File: src/rtl/cpu_pkg.sv
// Shared core types: word width, PC step, fetch FSM states and fetch buffer entries.
package cpu_pkg;

    localparam int WORD_SIZE = 32;
    localparam logic [WORD_SIZE-1:0] PC_STEP = 32'd4;

    typedef enum logic [1:0] {
        IDLE    = 2'd0,
        WAIT    = 2'd1,
        DISCARD = 2'd2
    } fetch_state_t;

    typedef struct packed {
        logic [WORD_SIZE-1:0] pc;
        logic [WORD_SIZE-1:0] instr;
    } fetch_entry_t;

endpackage

File: src/rtl/fetch_unit_if.sv
// Fetch stage bundle: execute redirect, instruction-memory req/ack port, decoder valid/ready port.
interface fetch_unit_if;
    import cpu_pkg::*;

    // imem: imem_req/imem_addr hold until imem_ack (which may be same-cycle combinational);
    // decode: a transfer happens on a cycle with instr_valid & instr_ready, head is stable otherwise.
    logic                 redirect;
    logic [WORD_SIZE-1:0] redirect_pc;
    logic                 imem_req;
    logic [WORD_SIZE-1:0] imem_addr;
    logic                 imem_ack;
    logic [WORD_SIZE-1:0] imem_rdata;
    logic                 instr_valid;
    logic [WORD_SIZE-1:0] instr;
    logic [WORD_SIZE-1:0] instr_pc;
    logic                 instr_ready;

    modport master (
        input  redirect, redirect_pc, imem_ack, imem_rdata, instr_ready,
        output imem_req, imem_addr, instr_valid, instr, instr_pc
    );

    modport slave (
        output redirect, redirect_pc, imem_ack, imem_rdata, instr_ready,
        input  imem_req, imem_addr, instr_valid, instr, instr_pc
    );

endinterface

File: src/rtl/fetch_fifo.sv
// Small synchronous FIFO of fetched {pc, instr} entries; flush overrides push and pop.
module fetch_fifo
    import cpu_pkg::*;
#(
    parameter int DEPTH = 2
) (
    input  logic                             clk,
    input  logic                             reset,
    input  logic                             flush,
    input  logic                             push,
    input  fetch_entry_t                     data_in,
    input  logic                             pop,
    output fetch_entry_t                     head,
    output logic [$clog2(DEPTH+1)-1:0]       count,
    output logic                             full,
    output logic                             empty
);

    localparam int CW = $clog2(DEPTH + 1);
    localparam int AW = (DEPTH > 1) ? $clog2(DEPTH) : 1;
    localparam logic [CW-1:0] DEPTH_C = CW'(DEPTH);
    localparam logic [AW-1:0] LAST_C  = AW'(DEPTH - 1);

    fetch_entry_t  mem [DEPTH];
    logic [AW-1:0] wr_ptr;
    logic [AW-1:0] rd_ptr;
    logic          do_push;
    logic          do_pop;

    assign full    = (count == DEPTH_C);
    assign empty   = (count == '0);
    assign do_pop  = pop & ~empty;
    assign do_push = push & (~full | do_pop);
    assign head    = mem[rd_ptr];

    always_ff @(posedge clk or negedge reset) begin
        if (!reset) begin
            wr_ptr <= '0;
            rd_ptr <= '0;
            count  <= '0;
            for (int i = 0; i < DEPTH; i++) begin
                mem[i] <= '0;
            end
        end else if (flush) begin
            wr_ptr <= '0;
            rd_ptr <= '0;
            count  <= '0;
        end else begin
            if (do_push) begin
                mem[wr_ptr] <= data_in;
                wr_ptr      <= (wr_ptr == LAST_C) ? '0 : wr_ptr + 1'b1;
            end
            if (do_pop) begin
                rd_ptr <= (rd_ptr == LAST_C) ? '0 : rd_ptr + 1'b1;
            end
            count <= count + CW'(do_push) - CW'(do_pop);
        end
    end

endmodule

File: src/rtl/fetch_unit.sv
// Instruction fetch stage: fetch PC, single-outstanding imem request FSM and a small instruction buffer.
module fetch_unit
    import cpu_pkg::*;
#(
    parameter int                   FIFO_DEPTH = 2,
    parameter logic [WORD_SIZE-1:0] RESET_PC   = '0
) (
    input  logic          clk,
    input  logic          reset,
    fetch_unit_if.master  bus,
    output fetch_state_t  state
);

    localparam int CW = $clog2(FIFO_DEPTH + 1);
    localparam logic [CW-1:0] DEPTH_C = CW'(FIFO_DEPTH);

    logic [WORD_SIZE-1:0] fetch_pc;
    logic [WORD_SIZE-1:0] imem_addr;
    logic                 imem_req;
    logic [WORD_SIZE-1:0] pc_inc;
    logic [WORD_SIZE-1:0] redirect_target;
    logic                 push;
    logic                 pop;
    logic                 full;
    logic                 empty;
    logic [CW-1:0]        count;
    logic [CW-1:0]        count_next;
    fetch_entry_t         head;
    fetch_entry_t         entry_in;

    assign pc_inc          = fetch_pc + PC_STEP;
    assign redirect_target = bus.redirect_pc & ~WORD_SIZE'(3);

    // A redirect voids both the push of in-flight data and any decoder pop.
    assign push       = (state == WAIT) & bus.imem_ack & ~bus.redirect & ~full;
    assign pop        = bus.instr_valid & bus.instr_ready & ~bus.redirect;
    assign count_next = count + CW'(push) - CW'(pop & ~empty);

    assign entry_in.pc    = imem_addr;
    assign entry_in.instr = bus.imem_rdata;

    fetch_fifo #(.DEPTH(FIFO_DEPTH)) u_fifo (
        .clk     (clk),
        .reset   (reset),
        .flush   (bus.redirect),
        .push    (push),
        .data_in (entry_in),
        .pop     (pop),
        .head    (head),
        .count   (count),
        .full    (full),
        .empty   (empty)
    );

    always_ff @(posedge clk or negedge reset) begin
        if (!reset) begin
            state     <= IDLE;
            fetch_pc  <= RESET_PC;
            imem_addr <= '0;
            imem_req  <= 1'b0;
        end else begin
            case (state)
                IDLE: begin
                    if (bus.redirect) begin
                        fetch_pc <= redirect_target;
                    end else if (count < DEPTH_C) begin
                        imem_addr <= fetch_pc;
                        imem_req  <= 1'b1;
                        state     <= WAIT;
                    end
                end
                WAIT: begin
                    if (bus.redirect) begin
                        fetch_pc <= redirect_target;
                        if (bus.imem_ack) begin
                            imem_req <= 1'b0;
                            state    <= IDLE;
                        end else begin
                            state <= DISCARD;
                        end
                    end else if (bus.imem_ack) begin
                        fetch_pc <= pc_inc;
                        if (count_next < DEPTH_C) begin
                            imem_addr <= pc_inc;
                        end else begin
                            imem_req <= 1'b0;
                            state    <= IDLE;
                        end
                    end
                end
                DISCARD: begin
                    // The stale request must still complete before a new one may issue.
                    if (bus.redirect) begin
                        fetch_pc <= redirect_target;
                    end
                    if (bus.imem_ack) begin
                        imem_req <= 1'b0;
                        state    <= IDLE;
                    end
                end
                default: begin
                    imem_req <= 1'b0;
                    state    <= IDLE;
                end
            endcase
        end
    end

    assign bus.imem_req    = imem_req;
    assign bus.imem_addr   = imem_addr;
    assign bus.instr_valid = ~empty;
    assign bus.instr       = head.instr;
    assign bus.instr_pc    = head.pc;

endmodule

File: src/flat_wrapper.sv
// flat-port wrapper written by rule: the top's interface ports become plain ports
module fetch_unit_flat import cpu_pkg::*;
#(
    parameter int                   FIFO_DEPTH = 2,
    parameter logic [WORD_SIZE-1:0] RESET_PC   = '0
)
  (clk, reset, state, bus_redirect, bus_redirect_pc, bus_imem_ack, bus_imem_rdata, bus_instr_ready, bus_imem_req, bus_imem_addr, bus_instr_valid, bus_instr, bus_instr_pc);
  fetch_unit_if bus_i ();
  input  logic clk;
  input  logic reset;
  output fetch_state_t state;
  input wire logic [$bits(bus_i.redirect)-1:0] bus_redirect;
  input wire logic [$bits(bus_i.redirect_pc)-1:0] bus_redirect_pc;
  input wire logic [$bits(bus_i.imem_ack)-1:0] bus_imem_ack;
  input wire logic [$bits(bus_i.imem_rdata)-1:0] bus_imem_rdata;
  input wire logic [$bits(bus_i.instr_ready)-1:0] bus_instr_ready;
  output wire logic [$bits(bus_i.imem_req)-1:0] bus_imem_req;
  output wire logic [$bits(bus_i.imem_addr)-1:0] bus_imem_addr;
  output wire logic [$bits(bus_i.instr_valid)-1:0] bus_instr_valid;
  output wire logic [$bits(bus_i.instr)-1:0] bus_instr;
  output wire logic [$bits(bus_i.instr_pc)-1:0] bus_instr_pc;
  assign bus_i.redirect = bus_redirect;
  assign bus_i.redirect_pc = bus_redirect_pc;
  assign bus_i.imem_ack = bus_imem_ack;
  assign bus_i.imem_rdata = bus_imem_rdata;
  assign bus_i.instr_ready = bus_instr_ready;
  assign bus_imem_req = bus_i.imem_req;
  assign bus_imem_addr = bus_i.imem_addr;
  assign bus_instr_valid = bus_i.instr_valid;
  assign bus_instr = bus_i.instr;
  assign bus_instr_pc = bus_i.instr_pc;
  fetch_unit #(.FIFO_DEPTH(FIFO_DEPTH), .RESET_PC(RESET_PC)) u_core (.clk(clk), .reset(reset), .bus(bus_i), .state(state));
endmodule
File: config.mk
export PLATFORM = asap7
export DESIGN_NAME = fetch_unit_flat
export DESIGN_NICKNAME = d
export VERILOG_FILES = /design/src/rtl/cpu_pkg.sv /design/src/rtl/fetch_unit_if.sv /design/src/rtl/fetch_fifo.sv /design/src/rtl/fetch_unit.sv /design/src/flat_wrapper.sv
export SDC_FILE = /design/constraint.sdc
export NUM_CORES = 1
export LEC_CHECK = 0
export ABC_CLOCK_PERIOD_IN_PS = 300
export BUFFER_PORTS_ARGS = -buffer_cell BUFx2_ASAP7_75t_R
export CAP_MARGIN = 25
export CORE_MARGIN = 1.2
export CORE_UTILIZATION = 45
export CORNER = BC
export CTS_CLUSTER_DIAMETER = 30
export DETAILED_ROUTE_END_ITERATION = 7
export GPL_ROUTABILITY_DRIVEN = 1
export GPL_TIMING_DRIVEN = 0
export PLACE_DENSITY_LB_ADDON = 0.25
export SLEW_MARGIN = 0
export SYNTH_ARGS = -nofsm -noshare
export SYNTH_HDL_FRONTEND = slang
export SYNTH_HIERARCHICAL = 1
export SYNTH_MINIMUM_KEEP_SIZE = 0
export SYNTH_SLANG_ARGS = --single-unit
File: constraint.sdc
# times in ps, capacitances in fF
create_clock -name clk -period 300 [get_ports clk]
set_input_delay 0 -clock clk [delete_from_list [all_inputs] [get_ports clk]]
set_output_delay 0 -clock clk [all_outputs]
set_load 1 [all_outputs]
==> results_dict.tcl, run 1 <==
set metrics [dict create \
    max_freq_ghz 3.44 \
    fin_crit_ps 291 \
    slowest_delay_ps 39 \
    die_x_um 21.3 \
    cp-start-kind "register" \
    critPathCaptureType "register" \
    drv_cap 0 \
    dpl.hpwl_um 2860 \
    cts_setup_buffers 0 \
    ys_seq_area_share_pct 45.8 \
    async_flop_share_pct 100 \
    period_share_pct 96.9 \
    totalWireLength_um 4100 \
    path_cells "BUFx2 -> INVx2 -> AND3x1 -> BUFx2 -> NAND2x1 -> NOR2x1 -> INVx2 -> OR3x2 -> NOR2x2 -> BUFx2 -> OA21x2" \
    leakagePower_uw 0.109 \
    synth-seq-cells 195 \
    start_util_pct 45.9 \
    worstSetupPathType "register to register" \
    critical_path.top_delay_family "simple AND/OR/NAND/NOR gates" \
    die_area_um2 456 \
    wl_per_cell_um 2.10 \
    ys_types 46 \
    io_pins 169 \
    die_h_um 21.3 \
    io_buffers 163 \
    path_clk_slew_ps 14 \
    critPathMaxFanout 10 \
    cts_buffers 17 \
    yosysMostFrequentCell "DFFASRHQNx1" \
    fin_nets 1875 \
    grt_remaining_overflow 0 \
    min_path_type "input pin to register" \
    core_um2 352 \
    syn_to_final_growth_pct 33.2 \
    slowest_stage "DFFASRHQNx1" \
    num_vias 13400 \
    fin_skew_ps 4.65 \
    drive_gt1_share_pct 47.0 \
    place_congestion 0.571 \
    rows 69 \
    via_per_inst 6.83 \
    synth_top_area_cell "DFFASRHQNx1" \
    yosys_warnings 34 \
    num_antenna_cells 0 \
    cp_common_cell "BUFx2" \
    synthTopCellsByCount "DFFASRHQNx1 (195), OA21x2 (159), INVx1 (125)" \
    setup_violations 0 \
    power.density_mw_per_mm2 23200 \
    cts_max_path_buffers 2 \
    nFillCells 1886 \
    cts-root-buf "BUFx4" \
    arrival_ps 340 \
    final_antenna_net_count 0 \
    grt_first_pass_wirelength_um 6360 \
    tns_ps 0 \
    ir_worst_vdd_uv 6540 \
    max_slew_margin_pct 40.6 \
    grt_max_degree 81 \
    tritoncts "built" \
    syn_inst 1123 \
    hold_viol 0 \
    drc_errors 0 \
    grtUsageTotal_pct 10.9 \
    status "finished clean" \
    synth-main-ff-cell "DFFASRHQNx1" \
    first_global_vias 12100 \
    slew_violations 0 \
    clkLatencyLatePin_ps 65 \
    worstMarginPinSlew_ps 190 \
    worstPathRequired_ps 349 \
    rsz0062_at_grt "false" \
    synth_top_cell_area_share_pct 45.8 \
    clock_sinks 195 \
    netlist_area_um2 162 \
    htreeDepth 4 \
    dr.pass1.iters 4 \
    utilization_pct 61.1 \
    first_iter_violations 297 \
    path_buf_inv 5 \
    synth_area_per_cell_um2 0.144 \
    yosys-top-cells-area "DFFASRHQNx1 (46%), OA21x2 (10%), AOI21x1 (5.3%)" \
]
==> per-layer routing <==
| layer | up-vias | global-route usage, % | wire [µm] |
|---|---|---|---|
| M1 | 4931 | - | - |
| M6 | 0 | 0 | 0 |
| M7 | - | 0 | 0 |
| M2 | 7378 | 25.4 | 1490 |
| M3 | 930 | 22.8 | 2100 |
| M4 | 119 | 2.48 | 414 |
| M5 | 2 | 2.19 | 96 |
==> tightest hold or removal path, cell delays in order <==
cell	delay, ps
BUFx2	10
BUFx2	12
BUFx2	18
BUFx2	20
OR3x1	13
NAND2x1	5
==> state kept, by name (all words and copies together), names as in the netlist <==
signal / cells
u_core/state: 2
u_core/fetch_pc: 30
u_core/u_fifo/rd_ptr: 1
u_core/u_fifo/count: 2
u_core/u_fifo/wr_ptr: 1
u_core/u_fifo/mem: 128
u_core/bus.imem_req: 1
u_core/bus.imem_addr: 30
==> final cells by class <==
| cell class | count | area [µm²] | share of cell area (%) |
|---|---|---|---|
| plain buffers | 92 | 9.68 | 4.50 |
| clock buffers | 20 | 4.07 | 1.89 |
| clock inverters | 12 | 2.33 | 1.08 |
| inverters | 129 | 5.74 | 2.67 |
| multi-input cells | 704 | 72.1 | 33.5 |
| flip-flops and latches | 195 | 73.9 | 34.4 |
| well taps | 138 | 4.02 | 1.87 |
| tie cells | 201 | 8.79 | 4.09 |
| repair buffers | 466 | 34.5 | 16.0 |
==> report_power, final <==
group	switching [µW]	total (µW)	internal, µW
registers	315	1830	1520
clock network	414	830	415
logic	1030	2330	1300
total	1760	4990	3230
==> layout by cell type, fill, tap and decap left out, drive strengths merged, types with 14 or more instances in the layout <==
master     netlist  final
OAI21           18     18
NOR2            29     29
OR4             17     17
BUF             92    578
DFFASRHQN      195    195
OR2             14     14
TIEHI            2    195
AO21           108    108
AOI21           73     73
NAND2           93     93
XNOR2           21     21
OA21           159    159
INV            129    136
OR3             98     98
==> final timing paths <==
path | from | end | cells after the start | slack (ps)
setup / recovery | u_core/state[0] | u_core/u_fifo/mem[26] | 11 | 9
hold / removal | bus_redirect | u_core/u_fifo/wr_ptr | 6 | 3
setup reg to reg | u_core/state[0] | u_core/u_fifo/mem[26] | 11 | 9
hold reg to reg | u_core/bus.imem_req | u_core/bus.imem_req | 1 | 38
max in group asynchronous | reset | u_core/u_fifo/mem[108] | 6 | 226
min in group asynchronous | reset | u_core/u_fifo/mem[22] | 6 | 7
==> what timing repair did <==
action / CTS / global route
hold endpoints to repair: 193 / 1
hold buffers: 300 / 1
resized for setup: 0 / 0
==> per-stage QoR <==
stage,std cells,worst slack [ps],power [µW],area [µm²],hold WS [ps]
5_1_grt,1957,0.692,5150,215,1.20
2_1_floorplan,1321,44.9,3390,170,-16.9
6_report,1957,9.20,4990,215,2.75
3_5_place_dp,1624,16.4,3950,187,16.2
3_3_place_gp,1622,18.2,3930,186,16.3
4_1_cts,1956,12.8,4980,215,0.762
==> logic make-up (layout without fill, tap and decap cells) <==
group	count (synthesis)	in the layout	synth area share, %
AOI/OAI and AO/OA	402	402	26.7
and+or+nand+nor	278	278	15.5
buffers and inverters	221	719	9.55
DFF	195	195	45.8
xor gates and xnor gates	24	24	2.40
other	3	201	0.0812
Power figures use the tool's default switching activity.
==> run 2, diff against run 1 <==
--- a/config.mk
+++ b/config.mk
@@ -6,13 +6,13 @@
 export NUM_CORES = 1
 export LEC_CHECK = 0
 export ABC_CLOCK_PERIOD_IN_PS = 300
-export BUFFER_PORTS_ARGS = -buffer_cell BUFx2_ASAP7_75t_R
 export CAP_MARGIN = 25
 export CORE_MARGIN = 1.2
 export CORE_UTILIZATION = 45
 export CORNER = BC
 export CTS_CLUSTER_DIAMETER = 30
 export DETAILED_ROUTE_END_ITERATION = 7
+export DONT_BUFFER_PORTS = 1
 export GPL_ROUTABILITY_DRIVEN = 1
 export GPL_TIMING_DRIVEN = 0
 export PLACE_DENSITY_LB_ADDON = 0.25
==> run 2 against run 1 <==
Effect of this change:
- sequential cell count unchanged
- total power down 7.2%
- cell area down 2.6%
- die area unchanged
- largest cell class unchanged
==> results_dict.tcl, run 2 (synthesized netlist as in run 1, its figures left out) <==
set metrics [dict create \
    status "finished clean" \
    hold_depth 8 \
    max_slew_margin_pct 49.0 \
    utilization_pct 59.5 \
    htreeDepth 4 \
    dpl.hpwl_um 2780 \
    critPathCaptureType "register" \
    dr.pass1.iters 4 \
    rr_startpoint "u_core/fetch_pc[2]" \
    start_util_pct 45.9 \
    grt_first_pass_wirelength_um 6300 \
    slowest_stage "DFFASRHQNx1" \
    final_cell_mix "BUFx2 (454), DFFASRHQNx1 (195), TIEHIx1 (195)" \
    grtUsageTotal_pct 10.9 \
    hold_viol 0 \
    clkLatencyLatePin_ps 66 \
    slowest_delay_ps 57 \
    path_cells "OR3x1 -> OR5x1 -> BUFx6f -> OR2x2 -> BUFx6f -> OR3x1 -> OA22x2 -> BUFx2 -> OA22x2 -> BUFx2" \
    top_register "u_core/u_fifo/mem" \
    r2r_slack_ps 10 \
    first_iter_violations 253 \
    worstMarginPinSlew_ps 163 \
    via_per_inst 6.94 \
    holdWs_ps 3.85 \
    syn_to_final_growth_pct 29.7 \
    largest_reg_flops 128 \
    grt_remaining_overflow 0 \
    nFillCells 1850 \
    r2r-end "u_core/fetch_pc[24]" \
    drv_cap 0 \
    critPathLaunch "u_core/fetch_pc[2]" \
    tritoncts "built" \
    cts_max_path_buffers 2 \
    rsz0062_at_grt "false" \
    rows 69 \
    place_congestion 0.566 \
    num_vias 13200 \
    fin_area_um2 210 \
    cp-start-kind "register" \
    arrival_ps 349 \
    min_path_type "input pin to register" \
    fin_nets 1814 \
    core_um2 352 \
    register_area_um2 73.9 \
    worstPathRequired_ps 360 \
    fin_skew_ps 5.81 \
    fin_crit_ps 290 \
    final_antenna_net_count 0 \
    min_from "bus_redirect_pc[8]" \
    clock_sinks 195 \
    cts-root-buf "BUFx4" \
    critPathMaxFanout 10 \
    slew_violations 0 \
    tns_ps 0 \
    placed_area_um2 174 \
    path_clk_slew_ps 15 \
    worstSetupPathType "register to register" \
    max_freq_ghz 3.45 \
    whs_endpoint "u_core/fetch_pc[8]" \
    die_x_um 21.3 \
    top_regs "u_core/u_fifo/mem x128, u_core/bus.imem_addr x30, u_core/fetch_pc x30" \
    leakagePower_uw 0.109 \
    cts_buffers 17 \
    die_area_um2 456 \
    drc_errors 0 \
    power_uw 4630 \
    first_global_vias 11300 \
    drive_gt1_share_pct 45.2 \
    grt_max_degree 91 \
    die_h_um 21.3 \
    critical_path.top_delay_family "simple AND/OR/NAND/NOR gates" \
    power.density_mw_per_mm2 22100 \
    final_common_cell "BUFx2" \
    ir_worst_vdd_uv 6330 \
    io_pins 169 \
    totalWireLength_um 4250 \
    wl_per_cell_um 2.24 \
    r2r_cells 10 \
    multi_input_area_um2 72.1 \
    num_antenna_cells 0 \
    period_share_pct 96.5 \
    path_buf_inv 4 \
    io_buffers 0 \
    setup_violations 0 \
]
==> run 2: cell count changes in the layout (fill, tap and decap cells not counted) <==
cell	delta
INVx5	+4
BUFx3	+1
BUFx12	-3
INVx3	+1
BUFx2	-63
INVx4	+1
CKINVDCx5p33	-2
BUFx4	-1
INVx2	-1
CKINVDCx6p67	-3
BUFx8	+5
==> run 2: worst max path at each step <==
stage	to	cells past startpoint	slack [ps]
after floorplan	u_core/u_fifo/mem[0]	11	45
after detailed placement	u_core/u_fifo/mem[1]	11	14
after CTS	u_core/u_fifo/mem[27]	13	8
after global routing	u_core/u_fifo/mem[31]	13	2
final	u_core/fetch_pc[24]	10	10
after global placement	u_core/u_fifo/mem[48]	11	14
==> run 2: what timing repair did <==
action | 4_1_cts | 5_1_grt
hold endpoints to repair | 334 | 60
hold buffers | 301 | 101
endpoints found under the setup margin | 0 | 54
setup buffers | 0 | 1
==> run 2: worst reg2reg max path, stage by stage (launching register included) <==
cell	delay (ps)
DFFASRHQNx1	57
OR3x1	44
OR5x1	41
BUFx6f	17
OR2x2	21
BUFx6f	16
OR3x1	25
OA22x2	20
BUFx2	14
OA22x2	18
BUFx2	13
==> run 2: cell type report <==
| cell class | count | share of cell area, % |
|---|---|---|
| Buffer | 92 | 4.62 |
| Clock buffer | 20 | 1.86 |
| Clock inverter | 12 | 0.543 |
| Inverter | 129 | 2.75 |
| Multi-Input combinational cell | 704 | 34.4 |
| Sequential cell | 195 | 35.3 |
| Tap cell | 138 | 1.92 |
| Tie cell | 201 | 4.20 |
| Timing Repair Buffer | 405 | 14.4 |
==> run 2: power breakdown <==
part,total (µW),switching [µW],internal (µW),leakage (µW)
clock,781,394,387,0.00454
combinational,2020,959,1060,0.0821
sequential,1830,315,1520,0.0221
total,4630,1670,2960,0.109
==> run 2: through the flow <==
step	setup slack, ps	std cells
6_report	10.4	1896
2_1_floorplan	44.9	1321
5_1_grt	2.39	1896
4_1_cts	7.56	1792
3_5_place_dp	13.5	1459
3_3_place_gp	14.3	1459
==> run 2: metal layers <==
metal / vias up / share of wire [%] / global-route usage, % / wire, µm
M1: 4809 / - / - / -
M2: 7305 / 37 / 25.4 / 1570
M3: 915 / 51 / 22.3 / 2150
M4: 121 / 10 / 3.25 / 426
M5: 0 / 2.4 / 2.24 / 104
M6: 0 / 0 / 0 / 0
M7: - / 0 / 0 / 0
==> run 3, diff against run 2 <==
--- a/config.mk
+++ b/config.mk
@@ -16,6 +16,7 @@
 export GPL_ROUTABILITY_DRIVEN = 1
 export GPL_TIMING_DRIVEN = 0
 export PLACE_DENSITY_LB_ADDON = 0.25
+export REMOVE_ABC_BUFFERS = 1
 export SLEW_MARGIN = 0
 export SYNTH_ARGS = -nofsm -noshare
 export SYNTH_HDL_FRONTEND = slang
==> run 3 against run 2 <==
Effect of this change:
- the run now ends with hold timing unresolved
- total power up 0.13%
- critical endpoint unchanged
- wire length down 0.59%
- clock skew down 1.5 ps
- via count down 1.5%
- critical path depth down 3
- register-to-register slack worse by 7 ps
- sequential power about the same
==> results_dict.tcl, run 3 (synthesized netlist as in run 1, its figures left out) <==
set metrics [dict create \
    fin_area_um2 207 \
    first_iter_violations 247 \
    m2_length_um 1600 \
    cts_max_path_buffers 2 \
    htreeDepth 4 \
    core_um2 352 \
    first_global_vias 11100 \
    tritoncts "built" \
    drive_gt1_share_pct 43.7 \
    clock_sinks 195 \
    hold_viol 2 \
    worstSetupPathType "register to register" \
    period_share_pct 99.0 \
    wl_per_cell_um 2.29 \
    rsz0062_at_grt "false" \
    rows 69 \
    critPathMaxFanout 11 \
    min_path_type "input pin to asynchronous set/reset pin" \
    io_buffers 0 \
    io_pins 169 \
    status "finished, violations left" \
    top_register "u_core/u_fifo/mem" \
    dr.pass1.iters 4 \
    fin_crit_ps 297 \
    r2r_slack_ps 3 \
    ir_worst_vdd_uv 6580 \
    max_freq_ghz 3.37 \
    num_vias 13000 \
    instances_no_fill 1842 \
    holdWs_ps -1.86 \
    num_antenna_cells 0 \
    placed_area_um2 168 \
    slew_violations 0 \
    top_regs "u_core/u_fifo/mem x128, u_core/bus.imem_addr x30, u_core/fetch_pc x30" \
    die_area_um2 456 \
    leakagePower_uw 0.106 \
    utilization_pct 58.7 \
    final_cell_mix "BUFx2 (407), DFFASRHQNx1 (195), TIEHIx1 (195)" \
    grtUsageTotal_pct 10.7 \
    max_slew_margin_pct 18.7 \
    dpl.hpwl_um 2200 \
    path_clk_slew_ps 14 \
    critPathCaptureType "register" \
    arrival_ps 355 \
    final_common_cell "BUFx2" \
    grt_first_pass_wirelength_um 6200 \
    cts-root-buf "BUFx4" \
    setup_violations 0 \
    totalWireLength_um 4230 \
    power.density_mw_per_mm2 22400 \
    clkLatencyLatePin_ps 65 \
    grt_remaining_overflow 0 \
    worstMarginPinSlew_ps 260 \
    worstPathRequired_ps 358 \
    die_h_um 21.3 \
    fin_nets 1763 \
    via_per_inst 7.03 \
    drc_errors 0 \
    fin_skew_ps 4.30 \
    grt_max_degree 138 \
    cp-start-kind "register" \
    routed-wl-m4_um 386 \
    place_congestion 0.535 \
    start_util_pct 45.9 \
    tns_ps 0 \
    m3_length_um 2130 \
    violations "hold timing" \
    drv_cap 0 \
    syn_to_final_growth_pct 28.0 \
    die_x_um 21.3 \
    post-place-cells 1378 \
    final_antenna_net_count 0 \
    largest_reg_flops 128 \
    cts_buffers 17 \
]
[run 3: what timing repair did]
| action | CTS | global route |
|---|---|---|
| gates cloned | 9 | 0 |
| setup endpoints to repair | 161 | 60 |
| hold endpoints to repair | 314 | 71 |
| pin swaps | 4 | 1 |
| setup buffers | 15 | 3 |
| hold buffers | 287 | 120 |
[run 3: power by group]
part	leakage [µW]	total (µW)	switching (µW)	internal [µW]
Combinational	0.0788	1940	909	1040
Clock	0.00503	840	351	489
Sequential	0.0221	1850	333	1520
[run 3: critical path, stage by stage (launching register included)]
cell,delay [ps]
DFFASRHQNx1,66
OR4x1,47
OR5x1,55
OR2x2,37
OR3x1,27
OA22x2,20
BUFx2,13
OA22x2,18
[run 3: path summary, 6_finish.rpt]
kind / start / end / cells after the start
worst max register to register: u_core/fetch_pc[10] / u_core/fetch_pc[24] / 7
max in group asynchronous: reset / u_core/u_fifo/mem[42] / 5
worst min-delay path: reset / u_core/u_fifo/mem[92] / 5
min in group clk: bus_redirect_pc[28] / u_core/fetch_pc[28] / 6
worst max-delay path: u_core/fetch_pc[10] / u_core/fetch_pc[24] / 7
worst min register to register: u_core/bus.imem_req / u_core/bus.imem_req / 1
[run 3: stage by stage]
stage,setup WS (ps),total power (µW),hold WS (ps)
2_1_floorplan,-143,3340,-16.9
3_3_place_gp,-260,3540,-8.13
3_5_place_dp,-262,3560,-8.99
4_1_cts,3.10,4590,-31.4
5_1_grt,0.916,4790,-3.18
6_report,2.97,4640,-1.86
[run 3: layout make-up]
type | count | area [µm²]
Multi-Input combinational cell | 713 | 73.8
Clock buffer | 28 | 5.32
Fill cell | 1780 | 145
Tie cell | 201 | 8.79
Sequential cell | 195 | 73.9
Clock inverter | 1 | 0.0875
Inverter | 129 | 5.77
Tap cell | 138 | 4.02
Timing Repair Buffer | 437 | 35.2
[run 3: per-layer routing]
metal / GRT usage (%) / part of all wire, % / up-vias
M1: - / - / 4722
M2: 25.8 / 38 / 7286
M3: 21.5 / 50 / 840
M4: 2.56 / 9.1 / 106
M5: 2.42 / 2.6 / 0
M6: 0 / 0 / 0
M7: 0 / 0 / -
